$ cat src/rtl/s_pdif_transmitter.sv
// S/PDIF (IEC 60958) biphase-mark transmitter: two 24-bit subframes per frame,
// 192-frame channel-status block, single-entry sample holding register.
module s_pdif_transmitter (
    input  logic        Clk,
    input  logic        nReset,
    input  logic        Tick,
    input  logic [23:0] Left,
    input  logic [23:0] Right,
    input  logic        Valid,
    output logic        Ready,
    input  logic [31:0] ChannelStatus,
    output logic        Underrun,
    output logic        S_PDIF_Out
);

    // Preamble half-cell levels, first half-cell in the MSB, for a previous level of 0.
    localparam logic [7:0] PRE_B = 8'b1110_1000;
    localparam logic [7:0] PRE_M = 8'b1110_0010;
    localparam logic [7:0] PRE_W = 8'b1110_0100;

    logic [6:0]  pos_q, pos_d;          // next half-cell of the frame to emit
    logic [7:0]  frame_q, frame_d;
    logic        hold_full_q, hold_full_d;
    logic [23:0] hold_left_q, hold_left_d;
    logic [23:0] hold_right_q, hold_right_d;
    logic [23:0] cur_left_q, cur_left_d;
    logic [23:0] cur_right_q, cur_right_d;
    logic        cur_v_q, cur_v_d;
    logic        cur_c_q, cur_c_d;
    logic        pol_q, pol_d;
    logic        line_q, line_d;
    logic        underrun_q, underrun_d;

    logic        sub;
    logic [5:0]  sub_pos;
    logic [4:0]  slot;
    logic        phase;
    logic [23:0] audio;
    logic        parity;
    logic [31:0] sub_word;
    logic        prev_level;
    logic [7:0]  pre_pat;

    always_comb begin
        sub        = pos_q[6];
        sub_pos    = pos_q[5:0];
        slot       = pos_q[5:1];
        phase      = pos_q[0];
        audio      = sub ? cur_right_q : cur_left_q;
        parity     = ^{cur_c_q, cur_v_q, audio};
        // Indexed directly by slot number; slots 0-3 are never read from here.
        sub_word   = {parity, cur_c_q, 1'b0, cur_v_q, audio, 4'b0000};
        prev_level = (sub_pos == 6'd0) ? line_q : pol_q;
        pre_pat    = sub ? PRE_W : ((frame_q == 8'd0) ? PRE_B : PRE_M);
    end

    always_comb begin
        pos_d        = pos_q;
        frame_d      = frame_q;
        hold_full_d  = hold_full_q;
        hold_left_d  = hold_left_q;
        hold_right_d = hold_right_q;
        cur_left_d   = cur_left_q;
        cur_right_d  = cur_right_q;
        cur_v_d      = cur_v_q;
        cur_c_d      = cur_c_q;
        pol_d        = pol_q;
        line_d       = line_q;
        underrun_d   = 1'b0;

        if (Tick) begin
            pos_d = pos_q + 7'd1;
            if (sub_pos == 6'd0) begin
                pol_d = line_q;
            end
            if (slot[4:2] == 3'd0) begin
                line_d = pre_pat[~sub_pos[2:0]] ^ prev_level;
            end else if (!phase) begin
                line_d = ~line_q;
            end else begin
                line_d = line_q ^ sub_word[slot];
            end
            if (pos_q == 7'd127) begin
                frame_d = (frame_q == 8'd191) ? 8'd0 : frame_q + 8'd1;
            end
            if (pos_q == 7'd0) begin
                // Decision uses the holding register as it was before this edge.
                if (hold_full_q) begin
                    cur_left_d  = hold_left_q;
                    cur_right_d = hold_right_q;
                    cur_v_d     = 1'b0;
                    hold_full_d = 1'b0;
                end else begin
                    cur_left_d  = 24'd0;
                    cur_right_d = 24'd0;
                    cur_v_d     = 1'b1;
                    underrun_d  = 1'b1;
                end
                cur_c_d = (frame_q[7:5] == 3'd0) ? ChannelStatus[frame_q[4:0]] : 1'b0;
            end
        end

        if (Valid && !hold_full_q) begin
            hold_full_d  = 1'b1;
            hold_left_d  = Left;
            hold_right_d = Right;
        end
    end

    always_ff @(posedge Clk or negedge nReset) begin
        if (!nReset) begin
            pos_q        <= 7'd0;
            frame_q      <= 8'd0;
            hold_full_q  <= 1'b0;
            hold_left_q  <= 24'd0;
            hold_right_q <= 24'd0;
            cur_left_q   <= 24'd0;
            cur_right_q  <= 24'd0;
            cur_v_q      <= 1'b0;
            cur_c_q      <= 1'b0;
            pol_q        <= 1'b0;
            line_q       <= 1'b0;
            underrun_q   <= 1'b0;
        end else begin
            pos_q        <= pos_d;
            frame_q      <= frame_d;
            hold_full_q  <= hold_full_d;
            hold_left_q  <= hold_left_d;
            hold_right_q <= hold_right_d;
            cur_left_q   <= cur_left_d;
            cur_right_q  <= cur_right_d;
            cur_v_q      <= cur_v_d;
            cur_c_q      <= cur_c_d;
            pol_q        <= pol_d;
            line_q       <= line_d;
            underrun_q   <= underrun_d;
        end
    end

    assign Ready      = ~hold_full_q;
    assign Underrun   = underrun_q;
    assign S_PDIF_Out = line_q;

endmodule
$ cat config.mk
export PLATFORM = ihp-sg13g2
export DESIGN_NAME = s_pdif_transmitter
export DESIGN_NICKNAME = d
export VERILOG_FILES = /design/src/rtl/s_pdif_transmitter.sv
export SDC_FILE = /design/constraint.sdc
export NUM_CORES = 1
export LEC_CHECK = 0
export ABC_AREA = 1
export BUFFER_PORTS_ARGS = -buffer_cell sg13g2_buf_2
export CAP_MARGIN = 15
export CELL_PAD_IN_SITES_DETAIL_PLACEMENT = 1
export CELL_PAD_IN_SITES_GLOBAL_PLACEMENT = 1
export CORE_MARGIN = 20
export CORE_UTILIZATION = 25
export DETAILED_ROUTE_END_ITERATION = 12
export GPL_TIMING_DRIVEN = 1
export PLACE_DENSITY_LB_ADDON = 0.1
export SYNTH_ARGS = -nofsm -noshare
export SYNTH_HDL_FRONTEND = slang
export SYNTH_SLANG_ARGS = --single-unit
$ cat constraint.sdc
create_clock -name Clk -period 2.1 [get_ports Clk]
set_clock_uncertainty 0.15 [all_clocks]
set_input_delay 0.105 -clock Clk [delete_from_list [all_inputs] [get_ports Clk]]
set_output_delay 0.105 -clock Clk [all_outputs]
set_load 0.005 [all_outputs]
* After elaboration in Yosys (flattened, before gate mapping)
Cells that the tools add are included.
** Storage, ports and cells
- Register bits after elaboration :: 117
- Bits of input ports :: 84
- Output and inout port bits :: 3
- Word-level logic and storage cells :: 59
** Cells by class
- $add $sub $neg :: 2
- Order comparisons :: 3
- Equal/unequal tests :: 2
- Multiplexer cells :: 22
- Bitwise gates (word level) :: 5
- Reduce and logical (&&, ||, !) cells :: 13
** Operators by type and width (count)
- $mux W24 :: 3
- $reduce_xor A26 Y1 :: 1
- $mux W1 :: 13
- $lt A5 B6 Y1 const B :: 2
- $bmux W1 S5 :: 2
- $add A8 B1 Y8 const B :: 1
- $eq A8 B8 Y1 const B :: 1
- $logic_not A8 Y1 :: 1
- $mux W4 :: 2
- $mux W8 :: 1
- $add A7 B1 Y7 const B :: 1
- $eq A7 B7 Y1 const B :: 1
- $logic_not A7 Y1 :: 1
- $logic_not A3 Y1 :: 2
- $logic_not A6 Y1 :: 1
- $reduce_and A2 Y1 :: 3
- $lt A3 B4 Y1 const B :: 1
- $reduce_bool A2 Y1 :: 2
- $bmux W1 S3 :: 1
- $not A3 Y3 :: 1
- $not A1 Y1 :: 2
- $xor A1 B1 Y1 :: 2
- $logic_and A1 B1 Y1 :: 1
- $logic_not A1 Y1 :: 1

* Logic depth before layout (Yosys ltp)
Gate-level depths: netlist of run 1.
- Depth in word-level cells :: 7
- Mapped depth :: 24
- Gate-level depth less buffers :: 22

* Worst setup path before layout of run 1
OpenSTA, ideal clock, no wires.
- Kind :: register -> register
- From :: reg pos_q[6]
- To :: reg line_q (netlist: S_PDIF_Out)
- Setup time :: 0.123 ns
- Data arrival time :: 1.507 ns
- Data required time :: 1.827 ns
- Path slack :: 0.320 ns
- Stages on the path, launching flop included :: 21
- Buffers on the path :: 4
- Period minus slack after synthesis :: 1.780 ns
- Cells stage by stage :: dfrbpq_1 buf_8 buf_16 buf_16 buf_16 o21ai_1 xnor2_1 xnor2_1 nand2b_1 nand2_2 nand2_1 nand3_1 nand2_2 nand2_2 nand2_2 nand2_2 nand2_2 nand2_1 nand2_1 nand3_1 a21oi_1
** Between the ends
- Word-level cells in the longest chain between the ends :: 7
- Elaborated cells between the ends (all ways) :: 11
- Classes of those cells :: mux: 8; bitwise: 2; reduce/logical: 1
** RTL lines
- start, declared :: line 21 : logic [6:0] pos_q, pos_d;
- start signal, assigned :: line 125 : pos_q <= pos_d;
- $mux W24 :: line 49 : audio = sub ? cur_right_q : cur_left_q;
- $reduce_xor A26 Y1 :: line 50 : parity = ^{cur_c_q, cur_v_q, audio};
- $bmux W1 S5 :: line 81 : line_d = line_q ^ sub_word[slot];
- $mux W1 (implied by the code) :: line 81
- $xor A1 B1 Y1 :: line 81
- $mux W1 :: line 78 : end else if (!phase) begin
- $mux W1 (*) :: line 76 : if (slot[4:2] == 3'd0) begin
- end signal, assigned :: line 135 : line_q <= line_d;
- end, declared :: line 31 : logic line_q, line_d;
Every way passes the cells marked *; elsewhere a longest branch is shown, timed or not. The select of a mux whose other input is x is not followed.
A chain may end at the register's enable or synchronous reset.

* Worst setup path after layout of run 1
Ends and elaborated chain as after synthesis.

==> results of run 1 <==
-- cells in the mapped netlist --
cell type and number:
nand2_1 184, buf_4 4, nor2b_1 2, nand3_1 15, nor3_1 3, a21oi_1 67, buf_2 3, and2_1 1
nor2_1 77, buf_16 3, nor3_2 2, nand4_1 3, xor2_1 4, dfrbpq_1 117, o21ai_1 29, a221oi_1 5
inv_1 53, nand2b_1 8, nand3b_1 1, buf_1 20, nor4_1 1, nand2_2 9, mux2_1 48, buf_8 4
a21o_1 4, inv_4 2, a22oi_1 16, xnor2_1 27
-- final cells by class --
class                           count  area (µm²)  area share
Sequential cell                   117        5734      0.3825
Multi-Input combinational cell    506        4870      0.3249
Timing Repair Buffer              238        2513      0.1676
Clock buffer                       49        1504      0.1003
Inverter                           55       310.3     0.02070
Clock inverter                     11       59.88    0.003994
-- routing by layer --
layer | wire (µm) | vias to the layer above | part of all wire | GRT usage
Metal5 | 0 | - | 0 | 0
Metal4 | 132 | 0 | 0.0053 | 0
Metal3 | 12380 | 23 | 0.49 | 0.09472
Metal2 | 12600 | 2372 | 0.50 | 0.1173
Metal1 | - | 2931 | - | -
-- critical path, cell delays in order (launching register included) --
cell      delay (ns)
dfrbpq_2        0.23
buf_8           0.10
buf_2           0.11
nand2_1         0.11
o21ai_1         0.09
xor2_1          0.16
xnor2_1         0.17
nand2b_1        0.12
nand2_2         0.05
nand2_1         0.04
nand3_1         0.09
nand2_2         0.05
nand2_2         0.04
nand2_2         0.03
nand2_2         0.05
nand2_2         0.04
nand2_1         0.05
nand2_1         0.04
nand3_1         0.07
a21oi_1         0.07
-- final timing paths --
check,endpoint,slack [ns],cells after the start,startpoint
max,S_PDIF_Out$_DFFE_PN0P_,0.12,19,pos_q[6]$_DFFE_PN0P_
min,cur_c_q$_DFFE_PN0P_,0.02,5,ChannelStatus[11]
max reg2reg,S_PDIF_Out$_DFFE_PN0P_,0.12,19,pos_q[6]$_DFFE_PN0P_
min reg2reg,frame_q[5]$_DFFE_PN0P_,0.14,1,frame_q[5]$_DFFE_PN0P_
max in group asynchronous,hold_right_q[4]$_DFFE_PN0P_,0.97,5,nReset
min in group asynchronous,hold_right_q[19]$_DFFE_PN0P_,0.30,3,nReset
-- per-stage QoR --
step | setup WS [ns] | instances
5_1_grt | 0.001738 | 976
3_3_place_gp | 0.07482 | 856
6_report | 0.1184 | 976
4_1_cts | 0.03071 | 975
3_5_place_dp | 0.005754 | 856
2_1_floorplan | 0.3197 | 712
-- registers in the layout, indices dropped and copies added, names as in the netlist, 7 cells and up --
| register | flops |
|---|---|
| cur_right_q | 24 |
| frame_q | 8 |
| pos_q | 7 |
| hold_left_q | 24 |
| hold_right_q | 24 |
| cur_left_q | 24 |
-- cells by family after synthesis --
family,Yosys count
AOI/OAI and AO/OA,121
xor gates and xnor gates,31
buffers and inverters,89
DFF,117
muxes,48
and+or+nand+nor,306
-- report_power, final --
| group | total, mW | internal, mW | switching, mW |
|---|---|---|---|
| registers | 4.05 | 3.79 | 0.255 |
| clock network | 3.16 | 2.27 | 0.894 |
| logic | 2.28 | 1.04 | 1.23 |
-- timing repair --
item                                    4_1_cts  5_1_grt
resized for setup                             1       10
endpoints found under the setup margin        1        6
setup buffers                                 0        1
hold buffers                                 59        0
pin swaps                                     1        2
hold endpoints to repair                     67        0
==> results.md, run 1 <==
* CTS max path bufs at 3
* # setup viols final at 0
* #FFs+latches synth at 117
* Peak supply drop at 0.01403 V
* H-tree levels at 5
* Share of the synthesized area in the top cell type at 0.5056
* Critical path type: register to register
* Starting Density at 0.2564
* Non-Filler Cell Area, Final at 0.01499 mm²
* Most frequent cells in the layout: 179 x nand2_1, 116 x dfrbpq_1, 98 x buf_2, 77 x nor2_1, 76 x buf_1
* Commonest non-fill, non-tap cell in the layout: nand2_1
* Total number of vias at 5326
* Largest net degree at the start of global routing at 17
* GRT Total Usage at 0.05255
* CTS tree: done
* Register area share after synthesis at 0.5056
* Clock network latency to the later pin of the worst-skew pair at 0.37 ns
* Fmax at 504.6 MHz
* Worst EP required at 2.20 ns
* Fraction of final layout cells sized beyond drive strength 1 at 0.1773
* Site Rows at 55
* Average size of a mapped cell at 15.92 µm²
* Max-cap violations at 0
* Height of the die at 252.9 µm
* Rel. slew slack at 0.8632
* Yosys Warn Count at 1
* Status: finished with violations
* Post-Syn Area at 0.01134 mm²
* Fill cells at 3116
* Setup crit start kind: register
* Post-DRT Antenna Nets at 0
* XOR/XNOR Fraction of Synth Area at 0.03969
* # port buffers at 86
* Routed len/inst at 25.72 µm
* Clock-pin slew on the worst setup and hold paths at 0.03 ns
* Failing checks: fanout limit
* Area contributors post-synth: dfrbpq_1 51%, nand2_1 12%, mux2_1 7.7%
* Die extent in x at 252.9 µm
* First-pass GRT wire length at 39430 µm
* Root Driver: buf_8
* Max-fanout violation count at 1
* Post-Syn Nets at 796
* Compound-cell area share of the yosys netlist at 0.1030
* Tap cells at 0
* Area grow syn2layout at 32.23%
* Largest family of logic cells by synthesized area: simple AND/OR/NAND/NOR gates
* Number of remaining DRC errors at 0
* Slew Limit Fails at 0
* Initial DRC Count at 132
* Worst hold path type: input port to register
* Hold Fails Final Rpt at 0
* Initial antenna violation count at 0
* Vias/cell at 5.457
* DP HPWL at 19880 µm
* Iteration count of the initial detailed-routing pass at 4
* GPL Wtd Cong at 0.5712
* Boundary Pins at 87
* Leak at 1855 nW
* Vias in the first global route at 6142
* NumNets Final at 1051
* Post-synthesis mux area share at 0.07683
* Crit path time final at 1.982 ns
* Post-Syn Instances at 712
* Post-synthesis simple-gate area fraction at 0.2068
* Die ar. at 0.06398 mm²
* Pwr dens at 633.0 mW/mm²
* Arrival time at the worst endpoint at 2.08 ns
* Antenna cells at 0
* Fin util at 0.3391
* Yosys cell types at 28
* Fin crit share at 0.9436
* RSZ-0062 raised after global routing: no
* Worst slew pin tran at 0.3429 ns
* CTS buffer count at 49
* Placed cell area at 0.01241 mm²
* CTS sink count at 117
* Power after layout at 9.490 mW
* Leading area contributor after synthesis: dfrbpq_1
* Critical path capture point type: register
* Core Area at 0.04421 mm²
* TNS Setup at 0 ns
* Hold WS at 0.01603 ns
* CP Max Fanout at 8
* Global route overflow at 0
* DRT Wirelength at 25110 µm
Note: power is estimated with default switching activity, not from simulation.
==> run 2: changes to the inputs <==
- CELL_PAD_IN_SITES_DETAIL_PLACEMENT: 1 -> not set
- CELL_PAD_IN_SITES_GLOBAL_PLACEMENT: 1 -> not set
- MAX_ROUTING_LAYER: not set -> Metal4
- PLACE_DENSITY_LB_ADDON: 0.1 -> not set
==> run 2 against run 1 <==
The flow still finishes with violations (fanout limit). Via count down 1.6%. Sequential power about the same. Fmax hardly changed. Sequential cell count unchanged. Critical endpoint is now cur_c_q$_DFFE_PN0P_. Largest cell class unchanged.
==> results.md, run 2 (same netlist as run 1, synthesis figures left out) <==
* Hold WS at 0.004664 ns (-0.01137 ns)
* CTS sink count at 117 (unchanged)
* Failing checks: fanout limit
* Setup crit start kind: register
* Commonest non-fill, non-tap cell in the layout: nand2_1
* Slew Limit Fails at 0 (unchanged)
* R2R depth at 9 (-10)
* Antenna cells at 0 (unchanged)
* Metal4 wire len at 264 µm (+100%)
* Initial DRC Count at 173 (+31%)
* Most common cell on crit path: dlygate4sd3_1
* Worst slew pin tran at 0.3636 ns (+0.02073 ns)
* Arrival time at the worst endpoint at 2.06 ns (-0.02 ns)
* Peak supply drop at 0.04559 V (+220%)
* CP Cell Sequence: inv_1, nor2_1, buf_1, a22oi_1, dlygate4sd3_1, a21oi_1, dlygate4sd3_1, nor4_1, o21ai_1
* Fmax at 504.9 MHz (about the same)
* Root Driver: buf_8
* Site Rows at 55 (unchanged)
* Vias/cell at 5.464 (+0.13%)
* Die ar. at 0.06398 mm² (unchanged)
* Core Area at 0.04421 mm² (unchanged)
* CTS buffer count at 49 (unchanged)
* CP Launch Point: frame_q[0]$_DFFE_PN0P_
* # setup viols final at 0 (unchanged)
* Tap cells at 0 (unchanged)
* Hold Fails Final Rpt at 0 (unchanged)
* Rel. slew slack at 0.8550 (-0.008269)
* WL Metal2 at 11570 µm (-8.2%)
* Starting Density at 0.2564 (unchanged)
* Reg2Reg Launch Point: frame_q[0]$_DFFE_PN0P_
* GRT Total Usage at 0.06362 (+0.01107)
* Max-cap violations at 0 (unchanged)
* # port buffers at 86 (unchanged)
* GPL Wtd Cong at 0.6887 (+21%)
* Initial antenna violation count at 0 (unchanged)
* CP Buf/Inv Count at 4 (+2)
* Max-fanout violation count at 1 (unchanged)
* Pwr dens at 632.9 mW/mm² (about the same)
* Worst r2r dst: cur_c_q$_DFFE_PN0P_
* Critical path capture point type: register
* Global route overflow at 0 (unchanged)
* Post-DRT Antenna Nets at 0 (unchanged)
* Fraction of final layout cells sized beyond drive strength 1 at 0.1762 (-0.001029)
* Worst hold path type: input port to register
* CP delay by family, top: buffers and inverters
* Largest net degree at the start of global routing at 17 (unchanged)
* R2R Setup Slk at 0.12 ns (about the same)
* Total number of vias at 5240 (-1.6%)
* Iteration count of the initial detailed-routing pass at 4 (unchanged)
* Most frequent cells in the layout: 180 x nand2_1, 117 x dfrbpq_1, 100 x buf_2, 77 x nor2_1, 67 x a21oi_1
* Slowest cell on the critical path: dlygate4sd3_1
* Die extent in x at 252.9 µm (unchanged)
* CTS max path bufs at 3 (unchanged)
* CP Max Fanout at 8 (unchanged)
* Status: finished with violations
* Hold Path Depth at 5 (unchanged)
* Worst EP required at 2.18 ns (-0.02 ns)
* Fin crit share at 0.9431 (about the same)
* Largest stage delay, worst path at 0.39 ns (+0.16 ns)
* H-tree levels at 5 (unchanged)
* DRT Wirelength at 22180 µm (-12%)
* Boundary Pins at 87 (unchanged)
* Leak at 1940 nW (+4.6%)
* Clock-pin slew on the worst setup and hold paths at 0.02 ns (about the same)
* Area grow syn2layout at 30.28%
* Critical path type: register to register
* First-pass GRT wire length at 34960 µm (-11%)
* Height of the die at 252.9 µm (unchanged)
* Fill cells at 2858 (-8.3%)
* Clock network latency to the later pin of the worst-skew pair at 0.37 ns (about the same)
* Hold path startpoint: ChannelStatus[7]
* Metal3 WL at 10350 µm (-16%)
* Vias in the first global route at 5633 (-8.3%)
* Routed len/inst at 23.13 µm (-10%)
* Crit path time final at 1.981 ns (-0.001121 ns)
* DP HPWL at 16890 µm (-15%)
* Worst Hold Path EP: cur_c_q$_DFFE_PN0P_
* CTS tree: done
* Number of remaining DRC errors at 0 (unchanged)
* NumNets Final at 1034 (-1.6%)
* Fin util at 0.3341 (-0.005007)
[run 2: changes by cell type in the layout (fill, tap and decap cells not counted), moves of 2 or more]
| cell | before | now |
|---|---|---|
| dlygate4sd3_1 | 59 | 56 |
| buf_2 | 98 | 100 |
| buf_8 | 37 | 33 |
| buf_1 | 76 | 62 |
| buf_4 | 1 | 3 |
[run 2: timing repair]
action,in CTS,in global routing
setup endpoints to repair,0,3
hold endpoints to repair,59,0
hold buffers,56,0
setup buffers,0,0
resized for setup,0,8
[run 2: power by group]
group          internal (mW)  switching [mW]
combinational          0.985            1.20
clock                   2.27           0.876
sequential              3.79           0.228
total                   7.04            2.30
[run 2: final cells by class]
class / count / area [µm²] / area share
clock buffers: 49 / 1504 / 0.1018
clock inverters: 11 / 59.88 / 0.004054
multi-input cells: 506 / 4848 / 0.3283
flip-flops and latches: 117 / 5732 / 0.3881
inverters: 55 / 310.3 / 0.02101
repair buffers: 221 / 2315 / 0.1568
[run 2: stage by stage]
stage / setup slack, ns / TNS, ns / power [mW] / instances / area [µm²]
floorplan: 0.3197 / 0 / 5.715 / 712 / 11340
global placement: 0.1645 / 0 / 6.078 / 843 / 12270
detailed placement: 0.1096 / 0 / 6.105 / 843 / 12270
CTS: 0.09059 / 0 / 9.367 / 959 / 14750
global route: -0.01012 / -0.01012 / 9.816 / 959 / 14770
finish: 0.1195 / 0 / 9.348 / 959 / 14770
[run 2: routing by layer]
| metal | GRT usage | share of wire | up-vias |
|---|---|---|---|
| Metal1 | - | - | 2902 |
| Metal2 | 0.1083 | 0.52 | 2284 |
| Metal3 | 0.07834 | 0.47 | 54 |
| Metal4 | 0 | 0.012 | 0 |
| Metal5 | - | 0 | - |
[run 2: how the worst max path moves through the flow]
stage | endpoint | slack [ns] | cells past startpoint
after CTS | S_PDIF_Out$_DFFE_PN0P_ | 0.09 | 20
after global routing | S_PDIF_Out$_DFFE_PN0P_ | -0.01 | 24
after floorplan | S_PDIF_Out$_DFFE_PN0P_ | 0.32 | 20
after global placement | S_PDIF_Out$_DFFE_PN0P_ | 0.16 | 21
after detailed placement | S_PDIF_Out$_DFFE_PN0P_ | 0.11 | 20
final | cur_c_q$_DFFE_PN0P_ | 0.12 | 9
[run 2: worst reg2reg max path, stage by stage (launching register included)]
cell and delay, ns:
dfrbpq_1 0.20, inv_1 0.05, nor2_1 0.04, buf_1 0.14, a22oi_1 0.11, dlygate4sd3_1 0.39, a21oi_1 0.06, dlygate4sd3_1 0.39
nor4_1 0.22, o21ai_1 0.09
==> run 3: changes to the inputs <==
- PLACE_DENSITY: not set -> 0.4
==> run 3 against run 2 <==
The flow still finishes with violations (fanout limit). Clock power barely moved. Routed wire length is 5.0% higher. Hold slack gained 0.035 ns. Final area rose by 0.71%. Critical path type unchanged. Register-to-register slack better by 0.05 ns. Sequential power barely moved. Global-route usage increased by 0.48 points. Non-clock buffer count increased by 9.
==> results.md, run 3 (same netlist as run 1, synthesis figures left out) <==
* Status: finished with violations
* Failing checks: fanout limit
* Placed cell area at 0.01233 mm² (+0.53%)
* Clock group share of total power at 0.337 (about the same)
* DP HPWL at 18220 µm (+7.9%)
* Comb power frac at 0.234 (about the same)
* Die extent in x at 252.9 µm (unchanged)
* Vias in the first global route at 5830 (+3.5%)
* Worst slew pin tran at 0.3766 ns (+0.01300 ns)
* Flop pwr share at 0.429 (about the same)
* Rel. slew slack at 0.8498 (-0.005185)
* CTS sink count at 117 (unchanged)
* Boundary Pins at 87 (unchanged)
* Fraction of final layout cells sized beyond drive strength 1 at 0.1756 (-0.0006054)
* Metal4 wire len at 25 µm (-91%)
* Reg area at 0.005734 mm² (about the same)
* Tap cells at 0 (unchanged)
* Initial antenna violation count at 0 (unchanged)
* Power after layout at 9.369 mW (+0.22%)
* Starting Density at 0.2564 (unchanged)
* Iteration count of the initial detailed-routing pass at 4 (unchanged)
* Site Rows at 55 (unchanged)
* Fmax at 519.2 MHz (+2.8%)
* P_int at 7.058 mW (+0.19%)
* Fill cells at 2910 (+1.8%)
* Total number of vias at 5245 (+0.095%)
* Setup crit start kind: register
* Root Driver: buf_8
* Metal2 usage at 0.1093 (+0.001014)
* # setup viols final at 0 (unchanged)
* GRT Metal3 Usage at 0.08972 (+0.01137)
* Max-fanout violation count at 1 (unchanged)
* Die ar. at 0.06398 mm² (unchanged)
* Clock-pin slew on the worst setup and hold paths at 0.02 ns (about the same)
* TNS Setup at 0 ns (unchanged)
* Hold WS at 0.04007 ns (+0.03541 ns)
* Finished Layout Cells at 968 (+0.94%)
* Setup repair bufs after CTS at 0 (unchanged)
* Worst EP required at 2.20 ns (+0.02 ns)
* CTS max path bufs at 3 (unchanged)
* CTS buffer count at 49 (unchanged)
* Placed insts at 851 (+0.95%)
* Antenna cells at 0 (unchanged)
* WL Metal2 at 11660 µm (+0.77%)
* Initial DRC Count at 138 (-20%)
* Critical path capture point type: register
* Post-DRT Antenna Nets at 0 (unchanged)
* Commonest non-fill, non-tap cell in the layout: nand2_1
* NetSw at 2.309 mW (+0.31%)
* Metal4 usage at 0 (unchanged)
* Hold Fails Final Rpt at 0 (unchanged)
* Non-Filler Cell Area, Final at 0.01487 mm² (+0.71%)
* Vias/cell at 5.418 (-0.84%)
* NumNets Final at 1043 (+0.87%)
* Fin crit share at 0.9172 (-0.02591)
* Height of the die at 252.9 µm (unchanged)
* GPL Wtd Cong at 0.6811 (-1.1%)
* DRT Wirelength at 23280 µm (+5.0%)
* Clock network latency to the later pin of the worst-skew pair at 0.37 ns (about the same)
* Critical path type: register to register
* Net Sw Frac at 0.2465 (about the same)
* Number of remaining DRC errors at 0 (unchanged)
* CP Max Fanout at 5 (-3)
* Max-cap violations at 0 (unchanged)
* First-pass GRT wire length at 36790 µm (+5.2%)
* Area grow syn2layout at 31.21%
* Slew Limit Fails at 0 (unchanged)
* Multi-input gate area at 0.004870 mm² (+0.45%)
* Core Area at 0.04421 mm² (unchanged)
* # port buffers at 86 (unchanged)
* Peak supply drop at 0.05544 V (+22%)
* Routed len/inst at 24.05 µm (+4.0%)
* Leak at 1925 nW (-0.78%)
* Most Crowded Layer GR: Metal2
* H-tree levels at 5 (unchanged)
* CTS tree: done
* GRT Total Usage at 0.06837 (+0.004756)
* Most frequent cells in the layout: 181 x nand2_1, 116 x dfrbpq_1, 97 x buf_2, 75 x nor2_1, 74 x buf_1
* Metal3 WL at 11600 µm (+12%)
* Global route overflow at 0 (unchanged)
* Crit path time final at 1.926 ns (-0.05442 ns)
* Arrival time at the worst endpoint at 2.02 ns (-0.04 ns)
* Worst hold path type: input port to register
* RSZ-0062 raised after global routing: no
* Pwr dens at 629.9 mW/mm² (-0.49%)
* Largest net degree at the start of global routing at 17 (unchanged)
run 3: cell types whose count changed in the layout (fill, tap and decap cells not counted), moves of 2 or more:
cell and change:
buf_1 +12, buf_4 -3, buf_2 -3, buf_8 +2, nor2_1 -2, nor2_2 +2
run 3: area by class of cell:
type	count	area share
Clock inverter	11	0.004025
Inverter	55	0.02098
Clock buffer	49	0.1011
Timing Repair Buffer	230	0.1610
Sequential cell	117	0.3855
Multi-Input combinational cell	506	0.3274
run 3: what timing repair did:
item,CTS,global route
setup endpoints to repair,0,25
hold endpoints to repair,68,0
resized for setup,0,12
hold buffers,57,0
run 3: power by group through the flow:
stage	logic [mW]	registers, mW	clock network, mW
finish	2.19	4.02	3.15
floorplan	1.76	3.95	0
detailed placement	2.11	4.05	0
CTS	2.20	4.04	3.20
global route	2.50	4.08	3.33
global placement	2.12	4.06	0
run 3: final timing paths:
kind	from	end	slack, ns	cells past startpoint
max in group asynchronous	nReset	hold_left_q[23]$_DFFE_PN0P_	1.03	4
worst max register to register	frame_q[0]$_DFFE_PN0P_	cur_c_q$_DFFE_PN0P_	0.17	9
worst min-delay path	ChannelStatus[11]	cur_c_q$_DFFE_PN0P_	0.04	5
worst min register to register	frame_q[5]$_DFFE_PN0P_	frame_q[5]$_DFFE_PN0P_	0.14	1
worst max-delay path	frame_q[0]$_DFFE_PN0P_	cur_c_q$_DFFE_PN0P_	0.17	9
min in group asynchronous	nReset	Underrun$_DFF_PN0_	0.21	2
run 3: stage by stage:
step / util / setup slack, ns
floorplan: - / 0.3197
global placement: 0.2787 / 0.1329
detailed placement: 0.2790 / 0.1321
CTS: 0.3354 / 0.07256
global route: 0.3365 / 0.001780
finish: 0.3365 / 0.1739
run 3: worst max-delay path, stage by stage, from the launching register on:
cell and delay [ns]:
dfrbpq_1 0.20, inv_1 0.06, nor2_2 0.07, buf_1 0.12
a22oi_1 0.09, dlygate4sd3_1 0.39, a21oi_1 0.06, dlygate4sd3_1 0.39
nor4_2 0.19, o21ai_1 0.09
run 3: layer usage:
metal | vias up | part of all wire
Metal1 | 2930 | -
Metal4 | 0 | 0.0011
Metal3 | 12 | 0.50
Metal5 | - | 0
Metal2 | 2303 | 0.50
